--- src/rtl/huffman_pkg.sv ---
// Shared definitions for the Huffman tree builder: FSM state encoding,
// default sizing, and the node-table entry layout used by the table RAM,
// the merge scheduler and the code generator.
package huffman_pkg;

  localparam int SYMS_DEF   = 256;
  localparam int FREQ_W_DEF = 16;
  localparam int NODE_W_DEF = 9;

  typedef enum logic [2:0] {
    IDLE,
    SCAN,
    DRAIN,
    MERGE,
    KILL1,
    KILL2,
    DONE
  } state_e;

  typedef struct packed {
    logic [FREQ_W_DEF-1:0] freq;
    logic [NODE_W_DEF-1:0] left;
    logic [NODE_W_DEF-1:0] right;
    logic                  active;
  } node_t;

endpackage

--- src/rtl/huffman_min2_tracker.sv ---
// Streaming two-minimum finder with active-entry counter.
// Ports:
//   clk, reset   clock, asynchronous active-low reset
//   init         restart the search (min registers to "above any frequency")
//   valid        current entry is present and active
//   freq, idx    current entry
//   min1_*       smallest entry so far, current entry included
//   min2_*       second smallest entry so far, current entry included
//   count        number of valid entries so far, current entry included
// Outputs fold in the entry presented this cycle, so the scheduler can
// decide on the final result in the same cycle the last entry arrives.
module huffman_min2_tracker #(
  parameter int FREQ_W = 16,
  parameter int NODE_W = 9,
  parameter int CNT_W  = NODE_W + 1
) (
  input  logic              clk,
  input  logic              reset,
  input  logic              init,
  input  logic              valid,
  input  logic [FREQ_W-1:0] freq,
  input  logic [NODE_W-1:0] idx,
  output logic [FREQ_W:0]   min1_freq,
  output logic [NODE_W-1:0] min1_idx,
  output logic [FREQ_W:0]   min2_freq,
  output logic [NODE_W-1:0] min2_idx,
  output logic [CNT_W-1:0]  count
);

  logic [FREQ_W:0]   min1_freq_p1, min2_freq_p1;
  logic [NODE_W-1:0] min1_idx_p1, min2_idx_p1;
  logic [CNT_W-1:0]  count_p1;

  // Strict less-than keeps the earlier (lower index) entry on ties.
  always_comb begin
    min1_freq = min1_freq_p1;
    min1_idx  = min1_idx_p1;
    min2_freq = min2_freq_p1;
    min2_idx  = min2_idx_p1;
    count     = count_p1;
    if (valid) begin
      count = count_p1 + CNT_W'(1);
      if ({1'b0, freq} < min1_freq_p1) begin
        min2_freq = min1_freq_p1;
        min2_idx  = min1_idx_p1;
        min1_freq = {1'b0, freq};
        min1_idx  = idx;
      end else if ({1'b0, freq} < min2_freq_p1) begin
        min2_freq = {1'b0, freq};
        min2_idx  = idx;
      end
    end
  end

  // ---- stage p1: running result ----
  always_ff @(posedge clk or negedge reset) begin
    if (!reset) begin
      count_p1 <= '0;
    end else if (init) begin
      count_p1 <= '0;
    end else begin
      count_p1 <= count;
    end
  end

  // Initial value sits one above all-ones so an all-ones entry still wins.
  always_ff @(posedge clk) begin
    if (init) begin
      min1_freq_p1 <= {1'b1, {FREQ_W{1'b0}}};
      min2_freq_p1 <= {1'b1, {FREQ_W{1'b0}}};
      min1_idx_p1  <= '0;
      min2_idx_p1  <= '0;
    end else begin
      min1_freq_p1 <= min1_freq;
      min2_freq_p1 <= min2_freq;
      min1_idx_p1  <= min1_idx;
      min2_idx_p1  <= min2_idx;
    end
  end

endmodule

--- src/rtl/huffman_merge_sched.sv ---
// Huffman tree-construction sequencer. Each round scans node table entries
// 0..next_free-1 for the two lowest-frequency active nodes, writes their
// parent at next_free and deactivates both children, until one node is left.
// Ports:
//   clk, reset                 clock, asynchronous active-low reset
//   start, clear               begin build (from IDLE) / synchronous abort
//   mem_raddr/rfreq/ractive    table read port, data one cycle after address
//   mem_we/waddr/wfreq/wleft/wright  parent write port
//   mem_kill/kaddr             deactivate port
//   busy, build_tree_finish    status / one-cycle completion pulse
//   root_idx, empty, sat       result: root, no active leaves, sum saturated
module huffman_merge_sched import huffman_pkg::*; #(
  parameter int SYMS   = SYMS_DEF,
  parameter int FREQ_W = FREQ_W_DEF,
  parameter int NODE_W = NODE_W_DEF
) (
  input  logic              clk,
  input  logic              reset,
  input  logic              start,
  input  logic              clear,
  output logic [NODE_W-1:0] mem_raddr,
  input  logic [FREQ_W-1:0] mem_rfreq,
  input  logic              mem_ractive,
  output logic              mem_we,
  output logic [NODE_W-1:0] mem_waddr,
  output logic [FREQ_W-1:0] mem_wfreq,
  output logic [NODE_W-1:0] mem_wleft,
  output logic [NODE_W-1:0] mem_wright,
  output logic              mem_kill,
  output logic [NODE_W-1:0] mem_kaddr,
  output logic              busy,
  output logic              build_tree_finish,
  output logic [NODE_W-1:0] root_idx,
  output logic              empty,
  output logic              sat
);

  localparam int                CNT_W    = NODE_W + 1;
  localparam logic [NODE_W-1:0] LEAF_END = NODE_W'(SYMS);
  localparam logic [NODE_W-1:0] IDX_MAX  = '1;
  localparam logic [NODE_W-1:0] IDX_ONE  = NODE_W'(1);

  state_e            state;
  logic [NODE_W-1:0] scan_ptr, next_free;
  logic              rd_vld_p0;
  logic [NODE_W-1:0] rd_idx_p0;
  logic              trk_init;
  logic [FREQ_W:0]   min1_freq, min2_freq, pair_sum;
  logic [NODE_W-1:0] min1_idx, min2_idx;
  logic [CNT_W-1:0]  count;

  function automatic logic [FREQ_W-1:0] sat_sum(input logic [FREQ_W:0] s);
    return s[FREQ_W] ? {FREQ_W{1'b1}} : s[FREQ_W-1:0];
  endfunction

  assign mem_raddr = scan_ptr;
  assign busy      = (state != IDLE);
  assign trk_init  = ((state == IDLE) && start) || (state == KILL2);
  // Both operands are real entries when a merge happens, so top bits are 0.
  assign pair_sum  = min1_freq + min2_freq;

  // ---- stage p0: read data returns, tag it with the address issued ----
  always_ff @(posedge clk or negedge reset) begin
    if (!reset) begin
      rd_vld_p0 <= 1'b0;
    end else begin
      rd_vld_p0 <= (state == SCAN) && !clear;
    end
  end

  always_ff @(posedge clk) begin
    rd_idx_p0 <= scan_ptr;
  end

  huffman_min2_tracker #(
    .FREQ_W (FREQ_W),
    .NODE_W (NODE_W),
    .CNT_W  (CNT_W)
  ) u_min2 (
    .clk       (clk),
    .reset     (reset),
    .init      (trk_init),
    .valid     (rd_vld_p0 && mem_ractive),
    .freq      (mem_rfreq),
    .idx       (rd_idx_p0),
    .min1_freq (min1_freq),
    .min1_idx  (min1_idx),
    .min2_freq (min2_freq),
    .min2_idx  (min2_idx),
    .count     (count)
  );

  always_ff @(posedge clk or negedge reset) begin
    if (!reset) begin
      state             <= IDLE;
      scan_ptr          <= '0;
      next_free         <= LEAF_END;
      mem_we            <= 1'b0;
      mem_waddr         <= '0;
      mem_wfreq         <= '0;
      mem_wleft         <= '0;
      mem_wright        <= '0;
      mem_kill          <= 1'b0;
      mem_kaddr         <= '0;
      build_tree_finish <= 1'b0;
      root_idx          <= '0;
      empty             <= 1'b0;
      sat               <= 1'b0;
    end else if (clear) begin
      state             <= IDLE;
      mem_we            <= 1'b0;
      mem_kill          <= 1'b0;
      build_tree_finish <= 1'b0;
    end else begin
      case (state)
        IDLE: begin
          if (start) begin
            state     <= SCAN;
            sat       <= 1'b0;
            empty     <= 1'b0;
            next_free <= LEAF_END;
            scan_ptr  <= '0;
          end
        end
        SCAN: begin
          if (scan_ptr == next_free - IDX_ONE) begin
            state <= DRAIN;
          end else begin
            scan_ptr <= scan_ptr + IDX_ONE;
          end
        end
        DRAIN: begin
          // Tracker outputs already include the last returned entry here.
          if (count == '0) begin
            empty             <= 1'b1;
            root_idx          <= IDX_MAX;
            build_tree_finish <= 1'b1;
            state             <= DONE;
          end else if (count == CNT_W'(1)) begin
            root_idx          <= min1_idx;
            build_tree_finish <= 1'b1;
            state             <= DONE;
          end else if (next_free == IDX_MAX) begin
            sat               <= 1'b1;
            build_tree_finish <= 1'b1;
            state             <= DONE;
          end else begin
            mem_we     <= 1'b1;
            mem_waddr  <= next_free;
            mem_wleft  <= min1_idx;
            mem_wright <= min2_idx;
            mem_wfreq  <= sat_sum(pair_sum);
            if (pair_sum[FREQ_W]) sat <= 1'b1;
            state      <= MERGE;
          end
        end
        MERGE: begin
          mem_we    <= 1'b0;
          mem_kill  <= 1'b1;
          mem_kaddr <= min1_idx;
          state     <= KILL1;
        end
        KILL1: begin
          mem_kaddr <= min2_idx;
          state     <= KILL2;
        end
        KILL2: begin
          mem_kill  <= 1'b0;
          next_free <= next_free + IDX_ONE;
          scan_ptr  <= '0;
          state     <= SCAN;
        end
        DONE: begin
          build_tree_finish <= 1'b0;
          state             <= IDLE;
        end
        default: state <= IDLE;
      endcase
    end
  end

endmodule
--- config.mk ---
export PLATFORM = asap7
export DESIGN_NAME = huffman_merge_sched
export DESIGN_NICKNAME = d
export VERILOG_FILES = /design/src/rtl/huffman_pkg.sv /design/src/rtl/huffman_min2_tracker.sv /design/src/rtl/huffman_merge_sched.sv
export SDC_FILE = /design/constraint.sdc
export NUM_CORES = 1
export LEC_CHECK = 0
export CORE_AREA = 2.5 2.5 19.8 20
export CORNER = BC
export DETAILED_ROUTE_END_ITERATION = 8
export DIE_AREA = 0 0 22.3 22.5
export DONT_BUFFER_PORTS = 1
export MAX_ROUTING_LAYER = M5
export PLACE_DENSITY = 0.67
export RECOVER_POWER = 50
export SLEW_MARGIN = 20
export SYNTH_ARGS = -nofsm -noshare
export SYNTH_HDL_FRONTEND = slang
export SYNTH_HIERARCHICAL = 1
export SYNTH_MINIMUM_KEEP_SIZE = 0
export SYNTH_SLANG_ARGS = --single-unit
--- constraint.sdc ---
# times in ps, capacitances in fF
create_clock -name clk -period 640 [get_ports clk]
set_clock_uncertainty 20 [all_clocks]
set_input_delay 64 -clock clk [delete_from_list [all_inputs] [get_ports clk]]
set_output_delay 64 -clock clk [all_outputs]
set_load 0.5 [all_outputs]
==> results.md, run 1 <==
- Fin nets: 1193
- Storage cell area: 54.9 um^2
- Area share of the largest cell type after synthesis: 0.254
- Detailed Routing Iterations Pass 1: 4
- Startpoint types: flop
- Clock sink total: 159
- Delay-heaviest family, CP: compound AO/OA/AOI/OAI gates
- Slowest-stage cell, CP: DFFHQNx1
- Setup CP Type: flop to flop
- # DRC: 0
- # fillers: 1602
- Detail Route M4 WL: 360 um
- Reg2Reg Depth: 17
- First-pass GRT wire length: 4920 um
- Slew @ Worst Pin: 404 ps
- Setup TNS: 0 ps
- Initial core utilization: 0.492
- Rows: 64
- Setup crit end: mem_wfreq[14]
- Clock share of power: 0.162
- Hold WC Path Type: primary input to flop
- Slew Viols, Final: 99
- Worst Setup SP: u_min2/min1_freq_p1[12]
- Post-DP HPWL: 2400 um
- Min Clock Period, post-route: 537 ps
- Area growth from synthesis to layout: 6.37%
- Die area: 502 um^2
- Comb pwr share: 0.517
- Routed wl M3: 1530 um
- RSZ-0062 raised after global routing: no
- Core ar.: 298 um^2
- I/O pin cnt: 97
- Initial drt markers: 188
- Mapped Area: 146 um^2
- Sequential Power Share: 0.321
- Sequential share of the synthesized area: 0.375
- Max-Cap Viols: 1
- CP Cell Sequence: XOR2x1, OA211x2, OA211x2, AO22x2, NOR2x1, BUFx3, OR4x1, AND4x1, INVx1, FAx1, MAJx2, MAJx2, AO211x2, NAND3x1, AO21x1, NAND2x2, AOI22x1
- Failing checks: capacitance limit, slew limit
- Most frequent cells in the layout: INVx1, DFFASRHQNx1, TIEHIx1, AND2x2, OR4x1
- Ant. Diodes: 0
- Final count of hold timing violations: 0
- Status: finished, violations left
- Total gr overflow: 0
- Area leader, netlist: DFFASRHQNx1
- Leakage power figure: 92.4 nW
- Worst path buffer plus inverter count: 2
- Number of global-route vias before repair: 8933
- CTS Root Cell: BUFx4
- Worst path arrival time: 572 ps
- Largest net degree at the start of global routing: 99
- Register-to-register setup slack: 103 ps
- DR vias: 10.1k
- PortBufs: 0
- Sw Share: 0.395
- Die span in y: 22.5 um
- Maximum fanout along the worst path: 50
- Horiz. Die Dim: 22.3 um
- Asr flop ratio synth: 0.616
- Vias/cell: 7.67
- Worst reg2reg path startpoint: u_min2/min1_freq_p1[12]
- Placed Cells: 1274
- Reg2reg end: mem_wfreq[14]
- FMAX: 1860 MHz
- Worst skew pair latency: 65 ps
- GR Util All Layers: 0.0989
- Synth area leaders: DFFASRHQNx1, DFFHQNx1, INVx1, OR4x1, OA21x2
- Gate count of the mapped netlist: 1112
- M2 wire length: 1280 um
- Yosys cell types: 48
- Hold Crit Depth: 2
- Worst vdd ir: 3.60 mV
- Critical Path Max Stage Delay: 47 ps
- Share of cells above drive strength 1: 0.301
- Int Power: 1.36 mW
- Final wirelength: 3240 um
- Clock buffer depth: 2
- Tcrit/Tclk final: 0.839
- Crit. path cell count: 17
- Antenna Nets Post-Route: 0
- NetSw: 886 uW
- #FFs+latches synth: 159
- GPL Wtd Cong: 0.631
- Final Non-Filler Cells: 1312
- Routed wire per std cell: 2.47 um
- CTS buffer count: 17
- Critical Path RT: 675 ps
- Warnings, synthesis: 33
- Worst-path clk slew: 15 ps
- Rel. slew slack: -0.261
- Multi-input gate area: 78.3 um^2
- Synth Flop Type: DFFASRHQNx1
- CTS tree: done
- CP endpoint kind: flop
- Htree depth: 4
- Commonest non-fill, non-tap cell in the layout: INVx1
- PD cells: 14400 nW/um^2
- Syn Area/Cell: 0.132 um^2
- Endpoints failing setup: 0
## power groups by stage
stage          combinational, mW  sequential, mW  clock, mW
2_1_floorplan               1.09           0.691          0
3_3_place_gp                1.15           0.729          0
3_5_place_dp                1.16           0.730          0
4_1_cts                     1.16           0.720      0.367
5_1_grt                     1.21           0.730      0.378
6_report                    1.16           0.720      0.363
## state kept, by name (all words and copies together), names as in the netlist, 10 cells and up
signal	flops
mem_wfreq	16
u_min2/count_p1	10
u_min2/min1_freq_p1	17
u_min2/min2_freq_p1	17
## worst register-to-register path, stage delays in order, from the launching register on
cell	delay, ps
DFFHQNx1	47
XOR2x1	22
OA211x2	31
OA211x2	27
AO22x2	44
NOR2x1	24
BUFx3	46
OR4x1	32
AND4x1	28
INVx1	13
FAx1	26
MAJx2	23
MAJx2	20
AO211x2	27
NAND3x1	20
AO21x1	27
NAND2x2	33
AOI22x1	20
## metrics by stage
step           hold WS (ps)  worst slack (ps)  area (um^2)   util  total power [mW]
2_1_floorplan          17.2               147          151      -              1.78
3_3_place_gp           18.3               103          149  0.501              1.88
3_5_place_dp           18.6              98.4          149  0.501              1.88
4_1_cts                4.05               109          156  0.523              2.25
5_1_grt                1.96              87.6          156  0.523              2.32
6_report               6.62               103          156  0.523              2.24
## per-layer routing
layer  part of all wire  vias up  GRT usage
M5                0.023        0     0.0168
M6                    0        0          -
M7                    0        -          -
M2                 0.39     5544      0.176
M4                 0.11       69     0.0314
M3                 0.47      589      0.147
M1                    -     3858          -
## final cells by class
class,instances,share of cell area
inverters,164,0.0463
multi-input cells,718,0.503
flip-flops and latches,159,0.353
clock inverters,12,0.0140
well taps,128,0.0240
tie cells,98,0.0275
repair buffers,13,0.00674
clock buffers,20,0.0257
## cell families (layout without fill, tap and decap cells)
family          Yosys count  after routing  share of synthesized area
fa+ha+maj                19             19                     0.0175
xor+xnor                 62             62                     0.0682
compound gates          240            240                      0.188
buf+inv                 233            209                     0.0891
flops                   159            159                      0.375
simple gates            397            397                      0.261
other cells               2             98                   0.000598
## cells in the mapped netlist (9+ instances only)
| library cell | count |
|---|---|
| AND2x2 | 67 |
| AND3x1 | 21 |
| AND4x1 | 36 |
| AND5x1 | 28 |
| AO21x1 | 58 |
| AOI21x1 | 11 |
| AOI22x1 | 18 |
| BUFx2 | 49 |
| BUFx3 | 9 |
| DFFASRHQNx1 | 98 |
| DFFHQNx1 | 61 |
| INVx1 | 163 |
| MAJx2 | 18 |
| NAND2x1 | 59 |
| NOR2x1 | 11 |
| OA211x2 | 42 |
| OA21x2 | 59 |
| OAI21x1 | 17 |
| OR2x2 | 45 |
| OR3x1 | 53 |
| OR4x1 | 62 |
| XNOR2x2 | 24 |
| XOR2x2 | 35 |
## worst min path at each step
stage | slack [ps] | end | start
final | 7 | u_min2/min1_freq_p1[15] | mem_rfreq[15]
after detailed placement | 19 | mem_wfreq[12] | mem_wfreq[12]
after floorplan | 17 | mem_wfreq[0] | mem_wfreq[0]
after CTS | 4 | mem_raddr[0] | reset
after global placement | 18 | mem_wfreq[13] | mem_wfreq[13]
after global routing | 2 | u_min2/min1_freq_p1[15] | mem_rfreq[15]
## repair_timing
item	CTS	global route
endpoints found under the hold margin	100	4
setup buffers	0	0
hold buffers	5	1
(Power assumes the default switching activity.)
==> run 2, diff against run 1 <==
--- a/config.mk
+++ b/config.mk
@@ -5,10 +5,11 @@
 export SDC_FILE = /design/constraint.sdc
 export NUM_CORES = 1
 export LEC_CHECK = 0
-export CORE_AREA = 2.5 2.5 19.8 20
+export ABC_AREA = 1
+export CORE_AREA = 2.5 2.5 20.9 21.1
 export CORNER = BC
 export DETAILED_ROUTE_END_ITERATION = 8
-export DIE_AREA = 0 0 22.3 22.5
+export DIE_AREA = 0 0 23.4 23.6
 export DONT_BUFFER_PORTS = 1
 export MAX_ROUTING_LAYER = M5
 export PLACE_DENSITY = 0.67
==> constraint.sdc (replaced) <==
# times in ps, capacitances in fF
create_clock -name clk -period 520 [get_ports clk]
set_clock_uncertainty 20 [all_clocks]
set_input_delay 52 -clock clk [delete_from_list [all_inputs] [get_ports clk]]
set_output_delay 52 -clock clk [all_outputs]
set_load 0.5 [all_outputs]
==> results.md, run 2 <==
- Status: complete, no violations
- Total gr overflow: 0
- Warnings, synthesis: 33
- Initial core utilization: 0.495
- Top-count cell post-synth: INVx1
- Routed wl M3: 1640 um
- Core ar.: 337 um^2
- Initial drt markers: 173
- Mapped Area: 167 um^2
- Slew Viols, Final: 0
- Area leader, netlist: DFFASRHQNx1
- Area growth from synthesis to layout: 7.47%
- Die span in y: 23.6 um
- Startpoint types: flop
- Gate count of the mapped netlist: 1345
- CTS tree: done
- Vias/cell: 6.80
- FMAX: 2050 MHz
- Fin nets: 1469
- Tcrit/Tclk final: 0.937
- CP endpoint kind: flop
- Worst skew pair latency: 66 ps
- Area share of the largest cell type after synthesis: 0.223
- Postcts setup bufs: 0
- CP Cell Sequence: OA21x2, NAND2x1, NOR2x1, NAND2x1, OAI21x1, NOR2x2, NAND2x2, BUFx6f, NOR2x1, AOI21x1, XNOR2x2, NOR2x1, NAND2x1, NOR2x1, AOI21x1, XNOR2x2, NOR2x2, AOI22x1
- Worst path arrival time: 515 ps
- Detail Route M4 WL: 284 um
- Largest regs: u_min2/min1_freq_p1: 17 flops, u_min2/min2_freq_p1: 17 flops, mem_wfreq: 16 flops
- Htree depth: 4
- Final Non-Filler Cells: 1596
- CTS buffer count: 17
- Syn Area/Cell: 0.124 um^2
- Post-synth top cells: INVx1, NAND2x1, NOR2x1
- Critical Path Max Stage Delay: 58 ps
- Endpoints failing setup: 0
- Clock buffer depth: 2
- M2 wire length: 1370 um
- CP dominant cell by count: NOR2x1
- Synth area leaders: DFFASRHQNx1, DFFHQNx1, NAND2x1, AOI21x1, NOR2x1
- Placed Cells: 1505
- Die area: 552 um^2
- #FFs+latches synth: 159
- Hold Crit Depth: 5
- Routed wire per std cell: 2.12 um
- Post-DP HPWL: 2550 um
- Most frequent cells in the layout: INVx1, NAND2x1, NOR2x1, AOI21x1
- I/O pin cnt: 97
- # fillers: 1783
- Delay-heaviest family, CP: simple AND/OR/NAND/NOR gates
- Max-Cap Viols: 0
- Max layer used: M5
- Worst-path clk slew: 14 ps
- PD cells: 12700 nW/um^2
- Commonest non-fill, non-tap cell in the layout: INVx1
- Slew @ Worst Pin: 198 ps
- Setup TNS: 0 ps
- Rows: 68
- Rel. slew slack: 0.382
- DR vias: 10.9k
- Horiz. Die Dim: 23.4 um
- First-pass GRT wire length: 5300 um
- Reg2Reg Depth: 18
- Slowest-stage cell, CP: DFFHQNx1
- Hold WC Path Type: primary input to flop
- Min Clock Period, post-route: 487 ps
- Largest net degree at the start of global routing: 53
- Maximum fanout along the worst path: 36
- Final count of hold timing violations: 0
- Number of global-route vias before repair: 9974
- Crit. path cell count: 18
- Synth Flop Type: DFFASRHQNx1
- RSZ-0062 raised after global routing: no
- Share of cells above drive strength 1: 0.165
- Sequential share of the synthesized area: 0.329
- Ant. Diodes: 0
- # DRC: 0
- Leakage power figure: 103 nW
- CTS Root Cell: BUFx4
- GPL Wtd Cong: 0.623
- Worst vdd ir: 4.21 mV
- Final wirelength: 3390 um
- Multi-input gate area: 94.8 um^2
- PortBufs: 0
- GR Util All Layers: 0.0964
- Yosys cell types: 44
- Critical Path RT: 548 ps
- Storage cell area: 54.9 um^2
- Asr flop ratio synth: 0.616
- Clock sink total: 159
- Detailed Routing Iterations Pass 1: 4
- Worst path buffer plus inverter count: 1
- Antenna Nets Post-Route: 0
- Setup CP Type: flop to flop
==> run 2: cell count changes in the layout (fill, tap and decap cells not counted), sizes merged, moves of 55 or more <==
cell   delta
NAND2   +161
OR4      -60
AOI21   +121
NOR2    +146
OAI21    +55
BUF      +58
==> run 2: where the power goes <==
part | total [mW] | switching (mW) | leakage [nW] | internal, mW
clock network | 0.441 | 0.208 | 4.78 | 0.233
registers | 0.686 | 0.130 | 20.6 | 0.556
logic | 1.16 | 0.720 | 77.5 | 0.437
==> run 2: worst min-delay path, cell delays in order <==
cell	delay, ps
BUFx2	13
NAND2x1	9
NAND2x1	8
OAI21x1	11
AOI21x1	7
==> run 2: what timing repair did <==
| action | in CTS | in global routing |
|---|---|---|
| setup endpoints to repair | 0 | 13 |
| hold buffers | 59 | 0 |
| hold endpoints to repair | 143 | 0 |
==> run 2: layout make-up <==
cell class | count | share of cell area
clock buffers | 20 | 0.0223
clock inverters | 12 | 0.0116
inverters | 214 | 0.0525
multi-input cells | 886 | 0.529
flip-flops and latches | 159 | 0.306
well taps | 136 | 0.0221
tie cells | 98 | 0.0239
repair buffers | 71 | 0.0321
==> run 2: logic make-up after synthesis <==
kind of cell    share of synthesized area
fa+ha+maj                         0.00201
buf+inv                             0.102
compound gates                      0.231
flops                               0.329
simple gates                        0.281
other cells                      0.000525
xor+xnor                           0.0541
==> run 2: worst paths after layout <==
check,start,to,slack (ps)
setup / recovery,u_min2/min1_freq_p1[15],mem_wfreq[4],33
hold / removal,mem_rfreq[5],u_min2/min2_freq_p1[5],5
setup reg to reg,u_min2/min1_freq_p1[15],mem_wfreq[4],33
hold reg to reg,root_idx[5],root_idx[5],19
max in group asynchronous,reset,mem_wfreq[6],334
min in group asynchronous,reset,root_idx[7],36
==> run 2: per-layer routing <==
metal | vias to the layer above | global-route usage
M7 | - | -
M6 | 0 | -
M5 | 0 | 0.0192
M4 | 87 | 0.0256
M3 | 436 | 0.147
M2 | 6020 | 0.168
M1 | 4310 | -
==> run 2: per-stage QoR <==
| stage | setup slack, ps | hold slack [ps] | total power [mW] | area, um^2 | util |
|---|---|---|---|---|---|
| 2_1_floorplan | 76.7 | 6.21 | 1.76 | 171 | - |
| 3_3_place_gp | 36.9 | 19.2 | 1.81 | 169 | 0.501 |
| 3_5_place_dp | 33.9 | 19.4 | 1.81 | 169 | 0.501 |
| 4_1_cts | 31.0 | 0.370 | 2.29 | 179 | 0.532 |
| 5_1_grt | 18.6 | 1.68 | 2.37 | 179 | 0.532 |
| 6_report | 32.6 | 4.53 | 2.28 | 179 | 0.532 |
==> run 3, diff against run 2 <==
--- a/config.mk
+++ b/config.mk
@@ -13,7 +13,6 @@
 export DONT_BUFFER_PORTS = 1
 export MAX_ROUTING_LAYER = M5
 export PLACE_DENSITY = 0.67
-export RECOVER_POWER = 50
 export SLEW_MARGIN = 20
 export SYNTH_ARGS = -nofsm -noshare
 export SYNTH_HDL_FRONTEND = slang
==> results.md, run 3 (synthesis gave the netlist of run 2 again) <==
- Status: complete, no violations
- Commonest non-fill, non-tap cell in the layout: INVx1
- Tcrit/Tclk final: 0.937
- Worst skew pair latency: 66 ps
- Maximum fanout along the worst path: 36
- Max-Cap Viols: 0
- # fillers: 1780
- Setup TNS: 0 ps
- Largest net degree at the start of global routing: 53
- Initial drt markers: 173
- Rows: 68
- Routed wire per std cell: 2.12 um
- Most frequent cells in the layout: INVx1, NAND2x1, NOR2x1, AOI21x1
- Fin nets: 1469
- Slew Viols, Final: 0
- DR vias: 10.9k
- Clock sink total: 159
- Worst vdd ir: 4.21 mV
- GR Util All Layers: 0.0964
- Routed wl M3: 1640 um
- CP endpoint kind: flop
- Setup CP Type: flop to flop
- I/O pin cnt: 97
- Sequential Power Share: 0.300
- Slew @ Worst Pin: 173 ps
- Share of cells above drive strength 1: 0.167
- Worst hold margin: 4.53 ps
- Final wirelength: 3390 um
- Clock share of power: 0.193
- CTS tree: done
- PortBufs: 0
- First-pass GRT wire length: 5300 um
- Area growth from synthesis to layout: 7.56%
- FMAX: 2050 MHz
- Endpoints failing setup: 0
- Postcts setup bufs: 0
- Number of global-route vias before repair: 9974
- RSZ-0062 raised after global routing: no
- Max layer used: M5
- Die area: 552 um^2
- Core ar.: 337 um^2
- Startpoint types: flop
- Comb pwr share: 0.507
- NetSw: 1.06 mW
- GPL Wtd Cong: 0.623
- Worst-path clk slew: 14 ps
- Sw Share: 0.463
- # DRC: 0
- Worst path arrival time: 515 ps
- Rel. slew slack: 0.460
- Largest regs: u_min2/min1_freq_p1: 17 flops, u_min2/min2_freq_p1: 17 flops, mem_wfreq: 16 flops
- Die span in y: 23.6 um
- Horiz. Die Dim: 23.4 um
- M2 wire length: 1370 um
- CTS Root Cell: BUFx4
- Hold WC Path Type: primary input to flop
- Ant. Diodes: 0
- Vias/cell: 6.80
- Detail Route M4 WL: 284 um
- Antenna Nets Post-Route: 0
- Clock buffer depth: 2
- Leakage power figure: 103 nW
- Total gr overflow: 0
- Initial core utilization: 0.495
- Final count of hold timing violations: 0
- Htree depth: 4
- Min Clock Period, post-route: 487 ps
- Post-DP HPWL: 2550 um
- Detailed Routing Iterations Pass 1: 4
- CTS buffer count: 17
- Critical Path RT: 548 ps
- PD cells: 12700 nW/um^2
- Int Power: 1.23 mW
-- run 3: per-layer routing --
metal,GRT usage,vias up
M7,-,-
M6,-,0
M5,0.0192,0
M4,0.0256,87
M3,0.147,436
M2,0.168,6020
M1,-,4310
-- run 3: through the flow --
stage	setup WS, ps	util	instances	cell area, um^2	power, mW
finish	32.6	0.532	1596	179	2.28
global route	18.6	0.532	1596	179	2.37
CTS	31.0	0.532	1596	179	2.29
detailed placement	33.9	0.501	1505	169	1.81
global placement	36.9	0.501	1505	169	1.81
floorplan	76.7	-	1441	171	1.76
-- run 3: path summary, 6_finish.rpt --
kind | start | to | slack (ps) | depth (start not counted)
worst max register to register | u_min2/min1_freq_p1[15] | mem_wfreq[4] | 33 | 18
min in group asynchronous | reset | root_idx[7] | 12 | 4
worst min register to register | root_idx[5] | root_idx[5] | 19 | 1
worst max-delay path | u_min2/min1_freq_p1[15] | mem_wfreq[4] | 33 | 18
max in group asynchronous | reset | mem_wfreq[6] | 377 | 5
worst min-delay path | mem_rfreq[5] | u_min2/min2_freq_p1[5] | 5 | 5
-- run 3: timing repair --
item | 4_1_cts | 5_1_grt
setup endpoints to repair | 0 | 13
endpoints found under the hold margin | 143 | 0
hold buffers | 59 | 0
-- run 3: power groups by stage --
stage / logic [mW] / clock network (mW) / registers, mW
floorplan: 1.11 / 0 / 0.645
CTS: 1.16 / 0.446 / 0.685
global placement: 1.11 / 0 / 0.696
detailed placement: 1.12 / 0 / 0.697
global route: 1.22 / 0.460 / 0.693
finish: 1.16 / 0.441 / 0.686
-- run 3: cell type report --
| class | count | area (um^2) | area share |
|---|---|---|---|
| clock buffer | 20 | 3.99 | 0.0223 |
| clock inverter | 12 | 2.07 | 0.0115 |
| inverter | 214 | 9.45 | 0.0527 |
| multi-input combinational | 886 | 94.8 | 0.529 |
| sequential | 159 | 54.9 | 0.306 |
| tap | 136 | 3.97 | 0.0221 |
| tie | 98 | 4.29 | 0.0239 |
| timing repair buffer | 71 | 5.86 | 0.0327 |
-- run 3: worst max-delay path: stages (launching register included) --
cell and delay (ps):
DFFHQNx1 58, OA21x2 26, NAND2x1 10, NOR2x1 13, NAND2x1 14, OAI21x1 17, NOR2x2 14, NAND2x2 24
BUFx6f 27, NOR2x1 22, AOI21x1 21, XNOR2x2 31, NOR2x1 14, NAND2x1 16, NOR2x1 13, AOI21x1 10
XNOR2x2 31, NOR2x2 30, AOI22x1 22
